<file path="src/rtl/radio_timing_sequencer_pkg.sv">
// Shared types and default timing constants for the radio front-end sequencer.
package pa_RadioTimingSeq;

  typedef enum logic [2:0] {
    IDLE     = 3'd0,
    PLL_WAIT = 3'd1,
    ARST     = 3'd2,
    ACTIVE   = 3'd3,
    RAMPDOWN = 3'd4,
    ERROR    = 3'd5
  } te_state_t;

  typedef enum logic [1:0] {
    CNT_HOLD,
    CNT_LOAD,
    CNT_INC,
    CNT_DEC
  } te_cnt_op_t;

  localparam int DEF_SIZE_T_ARSTFS    = 8;
  localparam int DEF_PLL_TIMEOUT      = 1023;
  localparam int DEF_RAMP_DOWN_CYCLES = 4;
  localparam int DEF_SIZE_CNT         = 10;

endpackage

</file>
<file path="src/rtl/radio_timing_sequencer_cnt.sv">
// Shared load/increment/decrement cycle counter; saturates at SAT_MAX and at 0.
module te_cycle_counter
  import pa_RadioTimingSeq::*;
#(
  parameter int SIZE_CNT = DEF_SIZE_CNT,
  parameter int SAT_MAX  = DEF_PLL_TIMEOUT - 1
) (
  input  logic                clk,
  input  logic                rst,
  input  te_cnt_op_t          i_op,
  input  logic [SIZE_CNT-1:0] i_load_val,
  output logic [SIZE_CNT-1:0] o_count
);

  localparam logic [SIZE_CNT-1:0] L_MAX = SIZE_CNT'(SAT_MAX);

  logic [SIZE_CNT-1:0] r_count;

  always_ff @(posedge clk) begin
    if (rst) begin
      r_count <= '0;
    end else begin
      case (i_op)
        CNT_LOAD: r_count <= i_load_val;
        CNT_INC:  if (r_count < L_MAX) r_count <= r_count + 1'b1;
        CNT_DEC:  if (r_count != '0) r_count <= r_count - 1'b1;
        default:  r_count <= r_count;
      endcase
    end
  end

  assign o_count = r_count;

endmodule

</file>
<file path="src/rtl/radio_timing_sequencer.sv">
// Radio front-end power sequencer: PLL up, settle, guard time, then PA/LNA;
// orderly ramp-down on disable. Outputs are registered from the next state.
module radio_timing_sequencer
  import pa_RadioTimingSeq::*;
#(
  parameter int SIZE_SPISLAVE_T_ARSTFS = DEF_SIZE_T_ARSTFS,
  parameter int PLL_TIMEOUT            = DEF_PLL_TIMEOUT,
  parameter int RAMP_DOWN_CYCLES       = DEF_RAMP_DOWN_CYCLES,
  parameter int SIZE_CNT               = DEF_SIZE_CNT
) (
  input  logic                              clk,
  input  logic                              rst,
  input  logic                              radioEnable,
  input  logic                              radioRxEn,
  input  logic                              pllSettled,
  input  logic [SIZE_SPISLAVE_T_ARSTFS-1:0] tArstFs,
  output logic                              pllEnable,
  output logic                              paEnable,
  output logic                              lnaEnable,
  output logic                              radioReady,
  output logic                              pllTimeout,
  output logic [2:0]                        teState
);

  localparam logic [SIZE_CNT-1:0] L_TO_LAST   = SIZE_CNT'(PLL_TIMEOUT - 1);
  localparam logic [SIZE_CNT-1:0] L_RAMP_LOAD = SIZE_CNT'(RAMP_DOWN_CYCLES - 1);

  te_state_t           r_state;
  logic                r_rx_mode;
  logic                r_pll_timeout;
  logic                r_pll_en, r_pa_en, r_lna_en, r_ready;

  te_state_t           w_nxt_state;
  logic                w_nxt_rx_mode;
  logic                w_nxt_timeout;
  te_cnt_op_t          w_cnt_op;
  logic [SIZE_CNT-1:0] w_cnt_load;
  logic [SIZE_CNT-1:0] w_cnt;
  logic [SIZE_CNT-1:0] w_tarst;
  logic                w_nxt_active;

  assign w_tarst = SIZE_CNT'(tArstFs);

  te_cycle_counter #(
    .SIZE_CNT (SIZE_CNT),
    .SAT_MAX  (PLL_TIMEOUT - 1)
  ) u_cnt (
    .clk        (clk),
    .rst        (rst),
    .i_op       (w_cnt_op),
    .i_load_val (w_cnt_load),
    .o_count    (w_cnt)
  );

  always_comb begin
    w_nxt_state   = r_state;
    w_nxt_rx_mode = r_rx_mode;
    w_nxt_timeout = r_pll_timeout;
    w_cnt_op      = CNT_HOLD;
    w_cnt_load    = '0;
    case (r_state)
      IDLE: begin
        if (radioEnable) begin
          w_nxt_state   = PLL_WAIT;
          w_cnt_op      = CNT_LOAD;
          w_nxt_rx_mode = radioRxEn;
          w_nxt_timeout = 1'b0;
        end
      end
      PLL_WAIT: begin
        if (!radioEnable) begin
          w_nxt_state = RAMPDOWN;
          w_cnt_op    = CNT_LOAD;
          w_cnt_load  = L_RAMP_LOAD;
        end else if (pllSettled) begin
          w_nxt_state = ARST;
          w_cnt_op    = CNT_LOAD;
          w_cnt_load  = w_tarst;
        end else if (w_cnt == L_TO_LAST) begin
          w_nxt_state   = ERROR;
          w_nxt_timeout = 1'b1;
        end else begin
          w_cnt_op = CNT_INC;
        end
      end
      ARST: begin
        if (!radioEnable) begin
          w_nxt_state = RAMPDOWN;
          w_cnt_op    = CNT_LOAD;
          w_cnt_load  = L_RAMP_LOAD;
        end else if (w_cnt == '0) begin
          w_nxt_state = ACTIVE;
        end else begin
          w_cnt_op = CNT_DEC;
        end
      end
      ACTIVE: begin
        if (!radioEnable) begin
          w_nxt_state = RAMPDOWN;
          w_cnt_op    = CNT_LOAD;
          w_cnt_load  = L_RAMP_LOAD;
        end else if (!pllSettled) begin
          w_nxt_state   = ERROR;
          w_nxt_timeout = 1'b1;
        end else if (radioRxEn != r_rx_mode) begin
          // Turnaround re-runs the guard time with both PA and LNA off.
          w_nxt_state   = ARST;
          w_cnt_op      = CNT_LOAD;
          w_cnt_load    = w_tarst;
          w_nxt_rx_mode = radioRxEn;
        end
      end
      RAMPDOWN: begin
        if (w_cnt == '0) w_nxt_state = IDLE;
        else             w_cnt_op    = CNT_DEC;
      end
      ERROR: begin
        w_nxt_timeout = 1'b1;
        if (!radioEnable) w_nxt_state = IDLE;
      end
      default: w_nxt_state = IDLE;
    endcase
  end

  assign w_nxt_active = (w_nxt_state == ACTIVE);

  always_ff @(posedge clk) begin
    if (rst) begin
      r_state       <= IDLE;
      r_rx_mode     <= 1'b0;
      r_pll_timeout <= 1'b0;
      r_pll_en      <= 1'b0;
      r_pa_en       <= 1'b0;
      r_lna_en      <= 1'b0;
      r_ready       <= 1'b0;
    end else begin
      r_state       <= w_nxt_state;
      r_rx_mode     <= w_nxt_rx_mode;
      r_pll_timeout <= w_nxt_timeout;
      r_pll_en      <= (w_nxt_state == PLL_WAIT) || (w_nxt_state == ARST) ||
                       (w_nxt_state == ACTIVE)   || (w_nxt_state == RAMPDOWN);
      r_pa_en       <= w_nxt_active && !w_nxt_rx_mode;
      r_lna_en      <= w_nxt_active &&  w_nxt_rx_mode;
      r_ready       <= w_nxt_active;
    end
  end

  assign pllEnable  = r_pll_en;
  assign paEnable   = r_pa_en;
  assign lnaEnable  = r_lna_en;
  assign radioReady = r_ready;
  assign pllTimeout = r_pll_timeout;
  assign teState    = r_state;

endmodule
</file>
<file path="config.mk">
export PLATFORM = asap7
export DESIGN_NAME = radio_timing_sequencer
export DESIGN_NICKNAME = d
export VERILOG_FILES = /design/src/rtl/radio_timing_sequencer_pkg.sv /design/src/rtl/radio_timing_sequencer_cnt.sv /design/src/rtl/radio_timing_sequencer.sv
export SDC_FILE = /design/constraint.sdc
export NUM_CORES = 1
export LEC_CHECK = 0
export BUFFER_PORTS_ARGS = -buffer_cell BUFx2_ASAP7_75t_R
export CAP_MARGIN = 0
export CORE_MARGIN = 0.75
export CORE_UTILIZATION = 60
export CORNER = TC
export DETAILED_ROUTE_END_ITERATION = 8
export HOLD_SLACK_MARGIN = 15.0
export PLACE_DENSITY = 0.85
export SYNTH_ARGS = -nofsm -noshare
export SYNTH_HDL_FRONTEND = slang
export SYNTH_HIERARCHICAL = 1
export SYNTH_MINIMUM_KEEP_SIZE = 0
export SYNTH_SLANG_ARGS = --single-unit
</file>
<file path="constraint.sdc">
# times in ps, capacitances in fF
create_clock -name clk -period 1420 [get_ports clk]
set_clock_uncertainty 20 [all_clocks]
set_input_delay 142 -clock clk [delete_from_list [all_inputs] [get_ports clk]]
set_output_delay 142 -clock clk [all_outputs]
set_load 0.5 [all_outputs]
</file>
### After elaboration in Yosys (flattened, before gate mapping)

Index checks and enable logic that the tools add are counted.

| operators by class | value |
|---|---|
| reduce and logical (&&, ||, !) cells | 13 |
| multiply operators | 0 |
| bitwise logic cells | 0 |
| muxes and demuxes | 44 |
| divide/modulo/power cells | 0 |
| order comparisons | 1 |
| equality and inequality tests | 22 |
| shifts and indexed selects | 0 |
| $add $sub $neg | 2 |

Operators with widths:

| operator | number |
|---|---|
| $mux W8 | 5 |
| $mux W3 | 11 |
| $pmux W10 S3 | 1 |
| $pmux W8 S3 | 1 |
| $mux W10 | 2 |
| $pmux W3 S6 | 1 |
| $mux W1 | 14 |
| $eq A3 B2 Y1 const B | 4 |
| $mux W2 | 6 |
| $ne A2 B2 Y1 const B | 6 |
| $add A10 B1 Y10 const B | 1 |
| $eq A10 B10 Y1 const B | 1 |
| $logic_not A10 Y1 | 1 |
| $lt A10 B10 Y1 const B | 1 |
| $pmux W2 S5 | 1 |
| $reduce_bool A10 Y1 | 1 |
| $sub A10 B1 Y10 const B | 1 |
| $eq A3 B3 Y1 const B | 3 |
| $reduce_and A7 Y1 | 1 |
| $eq A3 B1 Y1 const B | 2 |
| $eq A2 B2 Y1 const B | 2 |
| $ne A2 B1 Y1 const B | 2 |
| $pmux W1 S4 | 1 |
| $reduce_bool A4 Y1 | 1 |
| 9 further kinds | 12 |

| storage, ports and cells | value |
|---|---|
| memories kept | 0 |
| RAM bits | 0 |
| output and inout bits | 8 |
| word-level logic and storage cells | 90 |
| memory bits (read-only) | 0 |
| latch bits | 0 |
| register bits after elaboration | 19 |

### Longest topological paths before layout

Gate-level depths: netlist of the first run.

| depth | value |
|---|---|
| depth after elaboration | 9 |
| mapped depth | 15 |
| gate-level depth less buffers | 14 |

### By module

Netlist of the first run, hierarchy kept.

Modules (own cells, without submodules):

| module | times used | area each (µm²) | sequential area each (µm²) | cells each |
|---|---|---|---|---|
| te_cycle_counter | 1 | 15.776 | 2.916 | 130 |
| radio_timing_sequencer | 1 | 10.366 | 2.624 | 96 |

### Least setup slack after synthesis of the first run

Ideal clock, no wire load.

| timing | value |
|---|---|
| kind | in2reg |
| from | input radioRxEn |
| to | register u_cnt.r_count[6] (netlist: u_cnt/o_count[6]) |
| data required time | 1379.8 ps |
| setup time | 20.2 ps |
| data arrival time | 522.2 ps |
| slack | 857.7 ps |
| path buffers | 1 |
| stages on the path | 14 |
| path through | XNOR2x2 > AO21x1 > OA211x2 > AO21x1 > AO21x1 > BUFx4f > NAND2x2 > INVx3 > FAx1 > AND4x1 > OA21x2 > OA211x2 > AO221x1 > OA211x2 |

| on the way | value |
|---|---|
| word-level cells in the longest chain between the ends | 8 |
| elaborated cells on any way between the ends | 17 |

RTL lines:

| element | line | text |
|---|---|---|
| start, declared | radio_timing_sequencer.sv:14 | `input logic radioRxEn,` |
| $ne A1 B1 Y1 * | radio_timing_sequencer.sv:105 | `end else if (radioRxEn != r_rx_mode) begin` |
| $mux W1 * | radio_timing_sequencer.sv:105 |  |
| $mux W1 * | radio_timing_sequencer.sv:102 | `end else if (!pllSettled) begin` |
| $mux W1 * | radio_timing_sequencer.sv:98 | `if (!radioEnable) begin` |
| $pmux W2 S5 * | radio_timing_sequencer.sv:61 | `case (r_state)` |
| via w_cnt_op[0] | radio_timing_sequencer.sv:36 | `te_cnt_op_t w_cnt_op;` |
| $eq A2 B2 Y1 / $eq A2 B1 Y1 (equally long branches) | radio_timing_sequencer_cnt.sv:23 | `case (i_op)` |
| $ne A2 B1 Y1 (no line) / $reduce_bool A3 Y1 (equally long branches) | -- |  |
| $reduce_and A3 Y1 (no line) | -- |  |
| end signal, assigned | radio_timing_sequencer_cnt.sv:24 | `CNT_LOAD: r_count <= i_load_val;` |
| end signal, assigned | radio_timing_sequencer_cnt.sv:25 | `CNT_INC: if (r_count < L_MAX) r_count <= r_count + 1'b1;` |
| end signal, assigned | radio_timing_sequencer_cnt.sv:26 | `CNT_DEC: if (r_count != '0) r_count <= r_count - 1'b1;` |
| end, declared | radio_timing_sequencer_cnt.sv:17 | `logic [SIZE_CNT-1:0] r_count;` |

Mark *: on every way through the listed nets, which the timed path passes. The rest lies on a longest branch.
A chain may end at the register's enable or synchronous reset.

### Final worst setup path of the first run

| timing | value |
|---|---|
| from | register u_cnt.r_count[2] (netlist: u_cnt/o_count[2]) |
| to | register u_cnt.r_count[2] (netlist: u_cnt/o_count[2]) |

| on the way | value |
|---|---|
| elaborated cells on any way between the ends | 22 |

RTL lines:

| element | line | text |
|---|---|---|
| $logic_not A10 Y1 * | radio_timing_sequencer.sv:91, radio_timing_sequencer.sv:114 |  |
| $mux W2 * | radio_timing_sequencer.sv:91, radio_timing_sequencer.sv:114 |  |
| $mux W2 | radio_timing_sequencer.sv:87 | `if (!radioEnable) begin` |
| $pmux W2 S5 * | radio_timing_sequencer.sv:61 |  |
| via w_cnt_op[0] | radio_timing_sequencer.sv:36 |  |
| $eq A2 B2 Y1 / $eq A2 B1 Y1 (equally long branches) | radio_timing_sequencer_cnt.sv:23 |  |
| $ne A2 B1 Y1 (no line) / $reduce_bool A3 Y1 (equally long branches) | -- |  |
| $reduce_and A3 Y1 (no line) | -- |  |

Mark *: on every way through the listed nets, which the timed path passes. The rest lies on a longest branch. The select of a mux whose other input is x is not followed.

==> qor.yml, run 1 <==
routing:
  wirelength_um: 483
  first_pass_iters: 3
  vias_per_cell: 7.12
  vias: 2022
  drt_iter0_drc: 60
  ant_nets: 0
  wl_per_cell_um: 1.70
  drc: 0
layout:
  final_cell_count_no_fill: 284
  area_growth_pct: 7.86
  drive_gt1_share_pct: 37.7
  insertedDiodeCount: 0
  final_nets: 251
  seqCellArea_um2: 5.54
  multiInputGateArea_um2: 18.1
  final_common_cell: "INVx1"
  fill_cells: 256
  final_cell_mix: "24 x INVx1, 23 x BUFx2, 19 x DFFHQNx1, 16 x OA21x2"
clock_network:
  ctsResizeCount: 0
  clock_sinks: 19
  cts_max_level: 1
  cts-buffers-inserted: 3
  clk_pin_slew_ps: 34
  cts_setup_buffers: 0
  clockRootBuffer: "BUFx2"
  cts_tree: "done"
  clock_latency_ps: 48
  cts_hold_buf: 0
  max-clock-path-buffers: 2
synthesis:
  synthDistinctLibCells: 40
  yosysSeqAreaShare_pct: 21.2
  async_flop_share_pct: 0
  synth_top_area_share_pct: 21.2
  ys_top_cells_by_area: "DFFHQNx1 21%, OA21x2 6.2%, XNOR2x2 5.5%"
  synth_area_um2: 26.1
  ys_warn_count: 33
  ys.flop_type: "DFFHQNx1"
  synth_compound_area_share_pct: 28.8
  ys_seq_elements: 19
  syn_inst: 226
  syn_area_per_cell_um2: 0.116
  synthSimpleGateAreaFrac_pct: 32.8
  synthAdderAreaFrac_pct: 0.781
  synth_top_cell_by_area: "DFFHQNx1"
  synthXorXnorAreaFrac_pct: 6.86
  synth_comb_area_leader: "simple AND/OR/NAND/NOR gates"
placement:
  dp.cells: 280
  hpwlAfterDp_um: 354
  preCtsSetupSlack_ps: 794
  place_congestion: 0.538
  io_buffers: 20
timing:
  maxSlewHeadroom_pct: 66.4
  worst_pin_slew_ps: 108
  period_share_pct: 42.8
  hold_slack_ps: 56.1
  max_freq_mhz: 1640
  hold_viol: 0
  maxSlewViolCount: 0
  setup_slack_ps: 812
  setup_viol: 0
  finalSetupTns_ps: 0
  min_period_ps: 608
  rsz0062_at_grt: "false"
global_route:
  grtUsageTotal_pct: 9.44
  grt_pass1_vias: 1843
  grt_max_degree: 14
  grt_pass1_wl_um: 823
  grt_overflow_total: 0
floorplanning:
  die_h_um: 8.10
  core_area_um2: 42.7
  pin_count: 21
  die_area_um2: 65.6
  die_width_um: 8.10
  initial_core_util_pct: 61.2
  rows: 24
setup_path:
  timing.rr.start: "u_cnt/o_count[2]"
  end_kind: "register"
  rr_worst_depth: 13
  r2r_slack_ps: 812
  path_max_fanout: 11
  start_kind: "register"
  r2r_end: "u_cnt/o_count[2]"
  cp.required_ps: 1449
  crit_start: "u_cnt/o_count[2]"
  crit_arrival_ps: 637
  path_class: "register to register"
hold_path:
  min_to: "paEnable"
  hold_path_class: "register to register"
  hold_start: "r_rx_mode"
  holdPathStages: 2
flow_run:
  maxCapViolCount: 0
run_status:
  run_status: "finished, final reports clean"
pwr:
  p_leak_uw: 0.0237
  power_density_mw_per_mm2: 1920
  ir_worst_vdd_mv: 0.591
[routing by layer]
| metal | vias to the layer above | part of all wire (%) | track usage (%) | wire length (um) |
|---|---|---|---|---|
| M7 | - | 0 | 0 | 0 |
| M6 | 0 | 0 | 0 | 0 |
| M5 | 0 | 1.9 | 1.58 | 9 |
| M4 | 12 | 13 | 2.19 | 65 |
| M3 | 144 | 46 | 18.3 | 224 |
| M2 | 1055 | 38 | 23.5 | 184 |
| M1 | 811 | - | - | - |
[critical path: stages (launching register included)]
cell	delay (ps)
DFFHQNx1	99
INVx1	33
OR4x1	40
OR4x1	45
OA211x2	44
AO21x1	55
NAND2x2	46
INVx3	23
FAx1	50
XNOR2x2	49
XNOR2x2	26
AO21x1	20
OR2x2	22
OA211x2	34
[how the worst max path moves through the flow]
stage | to | slack (ps) | cells past startpoint
floorplan | u_cnt/o_count[6] | 858 | 14
global placement | u_cnt/o_count[6] | 802 | 14
detailed placement | u_cnt/o_count[6] | 794 | 14
CTS | u_cnt/o_count[2] | 817 | 13
global route | u_cnt/o_count[6] | 792 | 13
finish | u_cnt/o_count[2] | 812 | 13
[area by class of cell]
| type | count | area share [%] |
|---|---|---|
| Clock buffer | 4 | 1.50 |
| Multi-Input combinational cell | 165 | 64.2 |
| Inverter | 26 | 4.19 |
| Sequential cell | 19 | 19.6 |
| Timing Repair Buffer | 20 | 5.17 |
| Tap cell | 48 | 4.96 |
| Tie cell | 2 | 0.310 |
[Yosys cell counts, types with 2 or more instances]
cell type  count
INVx1         24
AO221x1        4
OR3x1          9
OR4x2          2
XNOR2x1        2
AND4x1         5
AND2x2        15
OR5x1          2
NAND2x1       15
NAND3x1        3
OAI21x1        2
AO32x1         3
DFFHQNx1      19
OR2x2          4
OR4x1          7
BUFx2          9
AND3x1        12
OA211x2       11
BUFx3          4
NOR2x1        12
AOI21x1        3
XNOR2x2        9
AOI211x1       5
OA31x2         2
OA21x2        16
AO21x1        13
[registers in the layout, indices dropped and copies added (netlist names)]
name and count:
u_cnt/o_count 10, teState 3, lnaEnable 1, paEnable 1, pllEnable 1, pllTimeout 1, r_rx_mode 1, radioReady 1
[stage by stage]
stage	area (um^2)	utilization (%)	total power, uW
detailed placement	27.8	65.1	44.0
floorplan	26.2	-	42.5
finish	28.2	66.1	54.1
global route	28.2	66.1	55.9
global placement	27.8	65.1	43.9
CTS	28.2	66.1	53.9
[power by group]
part           switching, uW  internal [uW]  leakage, uW
clock network           5.36           5.13     0.000512
logic                   10.7           11.2       0.0189
registers               3.72           18.0      0.00424
total                   19.8           34.3       0.0237
[cells by family after synthesis]
logic type	count (synthesis)
xor+xnor	11
fa+ha+maj	1
buf+inv	41
other cells	1
flops	19
simple gates	90
compound gates	63
Note: power is estimated with default switching activity, not from simulation.
==> inputs of run 2 (changes only) <==
--- a/config.mk
+++ b/config.mk
@@ -8,11 +8,11 @@
 export BUFFER_PORTS_ARGS = -buffer_cell BUFx2_ASAP7_75t_R
 export CAP_MARGIN = 0
 export CORE_MARGIN = 0.75
-export CORE_UTILIZATION = 60
+export CORE_UTILIZATION = 54
 export CORNER = TC
 export DETAILED_ROUTE_END_ITERATION = 8
 export HOLD_SLACK_MARGIN = 15.0
-export PLACE_DENSITY = 0.85
+export PLACE_DENSITY = 0.81
 export SYNTH_ARGS = -nofsm -noshare
 export SYNTH_HDL_FRONTEND = slang
 export SYNTH_HIERARCHICAL = 1
==> constraint.sdc (replaced) <==
# times in ps, capacitances in fF
create_clock -name clk -period 550 [get_ports clk]
set_clock_uncertainty 20 [all_clocks]
set_input_delay 55 -clock clk [delete_from_list [all_inputs] [get_ports clk]]
set_output_delay 55 -clock clk [all_outputs]
set_load 0.5 [all_outputs]
==> run 2 against run 1 <==
Effect of this change: sequential share of layout area fell by 0.96 points; hold slack got worse by 28 ps; via count rose by 6.4%; non-clock buffer count increased by 16; combinational power rose to 3.2 times the previous value; setup slack got worse by 770 ps; clock-buffer cell count unchanged; cell count increased by 6.3%; first-iteration DRC count is 6.7% lower; critical path depth did not move; critical endpoint unchanged; highest routed layer unchanged.
==> qor.yml, run 2 (synthesis gave the netlist of run 1 again) <==
setup_path:
  end_kind: "register"
  cp_top_family: "simple AND/OR/NAND/NOR gates"
  worstPathCellList: "INVx1 > OR4x1 > OR4x1 > OA211x2 > AO21x1 > NAND2x2 > INVx3 > FAx1 > XNOR2x2 > XNOR2x2 > AO21x1 > OR2x2 > OA211x2"
  crit_arrival_ps: 541  # -96 ps
  cp.buffers_inverters: 2  # unchanged
  cp_slowest_cell: "DFFHQNx1"
  path_class: "register to register"
  cp.required_ps: 579  # -870 ps
  path_max_fanout: 10  # -1
  start_kind: "register"
  critPathMaxStageDelay_ps: 60  # -38 ps
timing:
  setup_viol: 0  # unchanged
  hold_viol: 0  # unchanged
  period_share_pct: 93.1  # +50 points
  maxSlewViolCount: 0  # unchanged
  maxSlewHeadroom_pct: 66.0  # -0.34 points
  rsz0062_at_grt: "false"
  worst_pin_slew_ps: 109  # +1.08 ps
  max_freq_mhz: 1950  # +19%
  min_period_ps: 512  # -96.1 ps
  finalSetupTns_ps: 0  # unchanged
clock_network:
  cts_tree: "done"
  ctsResizeCount: 0  # unchanged
  clockRootBuffer: "BUFx2"
  clock_sinks: 19  # unchanged
  max-clock-path-buffers: 2  # unchanged
  cts_setup_buffers: 0  # unchanged
  cts-buffers-inserted: 3  # unchanged
  cts_max_level: 1  # unchanged
  clk_pin_slew_ps: 37  # +3 ps
  cts_hold_buf: 1  # +1
  clock_latency_ps: 49  # about the same
routing:
  top_layer: "M5"
  wl_m2_um: 194  # +5.4%
  first_pass_iters: 2  # -1
  ant_nets: 0  # unchanged
  drc: 0  # unchanged
  m3_length_um: 257  # +15%
  wirelength_um: 533  # +10%
  wl_per_cell_um: 1.76  # +3.8%
  drt_iter0_drc: 56  # -6.7%
  vias: 2152  # +6.4%
  vias_per_cell: 7.13  # about the same
  route.m4.wl_um: 60  # -7.7%
hold_path:
  hold_path_class: "input pin to register"
placement:
  placed_area_um2: 29.1  # +4.9%
  dp.cells: 297  # +6.1%
  hpwlAfterDp_um: 388  # +9.6%
  io_buffers: 20  # unchanged
  place_congestion: 0.530  # -1.6%
global_route:
  grt_pass1_wl_um: 842  # +2.3%
  grt_max_degree: 14  # unchanged
  grtUsageTotal_pct: 9.62  # +0.17 points
  grt_overflow_total: 0  # unchanged
  grt_pass1_vias: 1907  # +3.5%
flow_run:
  maxCapViolCount: 0  # unchanged
floorplanning:
  initial_core_util_pct: 56.0  # -5.2 points
  die_area_um2: 71.5  # +9.0%
  die_h_um: 8.46  # +4.4%
  pin_count: 21  # unchanged
  core_area_um2: 46.7  # +9.3%
  die_width_um: 8.46  # +4.4%
  rows: 25  # +4.2%
pwr:
  ir_worst_vdd_mv: 0.980  # +66%
  p_leak_uw: 0.0261  # +10%
  power_density_mw_per_mm2: 4920  # +160%
layout:
  final_cell_count_no_fill: 302  # +6.3%
  final_nets: 267  # +6.4%
  drive_gt1_share_pct: 41.7  # +4.0 points
  fill_cells: 265  # +3.5%
  final_cell_mix: "24 x INVx1, 24 x BUFx2, 19 x DFFHQNx1, 16 x OA21x2"
  final_area_um2: 29.6  # +5.1%
  area_growth_pct: 13.4
  largest_register_ffs: 10  # unchanged
  insertedDiodeCount: 0  # unchanged
run_status:
  run_status: "finished, final reports clean"
[run 2: cell type report]
type / count / area, um^2 / share of cell area, %
multi-input cells: 165 / 18.1 / 61.1
clock buffers: 4 / 0.423 / 1.43
tie cells: 2 / 0.0875 / 0.295
well taps: 50 / 1.46 / 4.92
repair buffers: 36 / 2.84 / 9.59
inverters: 26 / 1.18 / 3.98
flip-flops and latches: 19 / 5.54 / 18.7
[run 2: worst register-to-register path, stage by stage (launching register included)]
cell	delay, ps
DFFHQNx1	60
INVx1	21
OR4x1	42
OR4x1	44
OA211x2	42
AO21x1	31
NAND2x2	29
INVx3	22
FAx1	50
XNOR2x2	49
XNOR2x2	26
AO21x1	19
OR2x2	22
OA211x2	35
[run 2: final timing paths]
| check | from | to | slack, ps | cells after the start |
|---|---|---|---|---|
| hold / removal | rst | u_cnt/o_count[9] | 28 | 3 |
| setup reg to reg | u_cnt/o_count[1] | u_cnt/o_count[2] | 38 | 13 |
| hold reg to reg | r_rx_mode | paEnable | 54 | 2 |
| setup / recovery | u_cnt/o_count[1] | u_cnt/o_count[2] | 38 | 13 |
[run 2: power by group]
part	switching [uW]	internal [uW]
Combinational	35.9	33.3
Clock	14.4	13.3
Sequential	2.59	46.4
Total	52.9	92.9
[run 2: stage by stage]
| step | setup slack (ps) | util, % | hold WS, ps | power, uW |
|---|---|---|---|---|
| after floorplan | 11.1 | - | 30.7 | 110 |
| after global placement | 46.9 | 62.5 | 54.0 | 119 |
| after detailed placement | 41.7 | 62.5 | 54.1 | 119 |
| after CTS | 40.5 | 63.5 | 28.1 | 145 |
| after global routing | 24.1 | 63.5 | 29.2 | 150 |
| final | 38.2 | 63.5 | 28.2 | 146 |
[run 2: routing by layer]
layer / up-vias / GRT usage (%)
M1: 844 / -
M3: 155 / 19.0
M7: - / 0
M2: 1132 / 23.1
M6: 0 / 0
M4: 21 / 1.02
M5: 0 / 3.41
==> inputs of run 3 (changes only) <==
--- a/config.mk
+++ b/config.mk
@@ -5,14 +5,16 @@
 export SDC_FILE = /design/constraint.sdc
 export NUM_CORES = 1
 export LEC_CHECK = 0
+export ABC_CLOCK_PERIOD_IN_PS = 550
 export BUFFER_PORTS_ARGS = -buffer_cell BUFx2_ASAP7_75t_R
 export CAP_MARGIN = 0
 export CORE_MARGIN = 0.75
-export CORE_UTILIZATION = 54
+export CORE_UTILIZATION = 55
 export CORNER = TC
+export CTS_BUF_LIST = BUFx2_ASAP7_75t_R BUFx4_ASAP7_75t_R BUFx8_ASAP7_75t_R
 export DETAILED_ROUTE_END_ITERATION = 8
 export HOLD_SLACK_MARGIN = 15.0
-export PLACE_DENSITY = 0.81
+export PLACE_DENSITY = 0.82
 export SYNTH_ARGS = -nofsm -noshare
 export SYNTH_HDL_FRONTEND = slang
 export SYNTH_HIERARCHICAL = 1
==> run 3 against run 2 <==
Effect of this change: clock-buffer cell count is 1 lower; sequential share of layout area increased by 0.20 points; first-iteration DRC count is 8.9% lower; core utilization fell by 0.19 points; hold slack improved by 0.53 ps; maximum frequency down 1.8%; register-to-register slack got worse by 9 ps; non-clock buffer count fell by 2; sequential cell count is the same; power fell by 6.0%; wire length fell by 7.9%; via count shrank 3.6%; critical path type unchanged.
==> qor.yml, run 3 (synthesis gave the netlist of run 1 again) <==
placement:
  hpwlAfterDp_um: 371  # -4.4%
  place_congestion: 0.489  # -7.6%
  io_buffers: 20  # unchanged
  placed_area_um2: 29.0  # -0.60%
clock_network:
  cts_max_level: 1  # unchanged
  cts-buffers-inserted: 3  # unchanged
  clk_pin_slew_ps: 38  # about the same
  cts_tree: "done"
  max-clock-path-buffers: 2  # unchanged
  clockRootBuffer: "BUFx2"
  ctsResizeCount: 0  # unchanged
  clock_sinks: 19  # unchanged
  clock_latency_ps: 49  # about the same
layout:
  seqCellArea_um2: 5.54  # unchanged
  fill_cells: 274  # +3.4%
  drive_gt1_share_pct: 41.2  # -0.47 points
  final_area_um2: 29.3  # -1.1%
  postLayoutCoreUtil_pct: 63.3  # -0.19 points
  area_growth_pct: 12.2
  multiInputGateArea_um2: 18.1  # unchanged
  final_cell_mix: "24 x INVx1, 24 x BUFx2, 19 x DFFHQNx1, 16 x OA21x2"
  final_nets: 265  # -0.75%
  insertedDiodeCount: 0  # unchanged
  largest_register_ffs: 10  # unchanged
floorplanning:
  die_width_um: 8.39  # -0.74%
  initial_core_util_pct: 56.5  # +0.44 points
  die_area_um2: 70.5  # -1.5%
  die_h_um: 8.39  # -0.74%
  core_area_um2: 46.3  # -0.78%
  pin_count: 21  # unchanged
  rows: 25  # unchanged
timing:
  hold_slack_ps: 28.7  # +0.529 ps
  maxSlewViolCount: 0  # unchanged
  rsz0062_at_grt: "false"
  setup_viol: 0  # unchanged
  worst_pin_slew_ps: 103  # -5.77 ps
  period_share_pct: 94.8  # +1.7 points
  min_period_ps: 521  # +9.37 ps
  maxSlewHeadroom_pct: 67.8  # +1.8 points
  hold_viol: 0  # unchanged
  max_freq_mhz: 1920  # -1.8%
  finalSetupTns_ps: 0  # unchanged
routing:
  vias: 2075  # -3.6%
  drc: 0  # unchanged
  ant_nets: 0  # unchanged
  wl_per_cell_um: 1.64  # -7.3%
  wirelength_um: 491  # -7.9%
  first_pass_iters: 4  # +2
  drt_iter0_drc: 51  # -8.9%
  vias_per_cell: 6.92  # -2.9%
setup_path:
  end_kind: "register"
  path_max_fanout: 10  # unchanged
  crit_arrival_ps: 550  # +9 ps
  start_kind: "register"
  cp.required_ps: 579  # about the same
  path_class: "register to register"
global_route:
  grt_max_degree: 14  # unchanged
  grt_pass1_wl_um: 811  # -3.7%
  grt_busiest_layer: "M2"
  grtUsagem4_pct: 1.92  # +0.90 points
  grt_use_m2_pct: 22.3  # -0.84 points
  grt_pass1_vias: 1860  # -2.5%
  grtUsageTotal_pct: 9.12  # -0.49 points
  grt_overflow_total: 0  # unchanged
  grt_util_m3_pct: 17.7  # -1.2 points
pwr:
  p_leak_uw: 0.0256  # -2.0%
  ir_worst_vdd_mv: 1.19  # +21%
  power_density_mw_per_mm2: 4680  # -5.0%
hold_path:
  hold_path_class: "input pin to register"
flow_run:
  maxCapViolCount: 0  # unchanged
run_status:
  run_status: "finished, final reports clean"
[run 3: cell types whose count changed in the layout (fill, tap and decap cells not counted)]
cell / change
BUFx10: -1
BUFx3: -2
INVx2: +1
[run 3: cell type report]
class                           instances  share of cell area, %
Inverter                               26                   4.03
Sequential cell                        19                   18.9
Tie cell                                2                  0.298
Tap cell                               50                   4.97
Multi-Input combinational cell        165                   61.8
Clock inverter                          1                  0.199
Clock buffer                            3                  0.746
Timing Repair Buffer                   34                   9.10
[run 3: metal layers]
layer	share of wire [%]	routed length (um)	up-vias
M2	40	197	1096
M6	0	0	0
M7	0	0	-
M4	9.8	48	15
M1	-	-	841
M5	2.2	11	0
M3	47	233	123
[run 3: worst max-delay path, cell delays in order, from the launching register on]
cell	delay, ps
DFFHQNx1	74
INVx1	23
OR4x1	38
OR4x1	42
OA211x2	42
AO21x1	31
NAND2x2	28
INVx3	21
FAx1	49
XNOR2x2	49
XNOR2x2	26
AO21x1	20
OR2x2	22
OA211x2	34
[run 3: stage by stage]
stage	cells	power (uW)	worst slack [ps]
floorplan	227	110	11.1
global placement	295	118	37.1
detailed placement	295	118	32.0
CTS	300	137	29.7
global route	300	142	11.0
finish	300	137	28.8
[run 3: final timing paths]
| kind | slack, ps | startpoint | endpoint | cells after the start |
|---|---|---|---|---|
| setup / recovery | 29 | u_cnt/o_count[9] | u_cnt/o_count[2] | 13 |
| setup reg to reg | 29 | u_cnt/o_count[9] | u_cnt/o_count[2] | 13 |
| hold reg to reg | 55 | r_rx_mode | paEnable | 2 |
| hold / removal | 29 | rst | u_cnt/o_count[1] | 3 |
[run 3: timing repair]
| item | CTS | global route |
|---|---|---|
| setup buffers | 0 | 0 |
| hold buffers | 1 | 0 |
| endpoints found under the hold margin | 4 | 0 |
[run 3: report_power, final]
group	internal (uW)	switching (uW)	leakage (uW)
clock	6.15	14.2	0.000256
sequential	46.4	2.71	0.00424
combinational	32.6	35.0	0.0211
total	85.2	51.9	0.0256
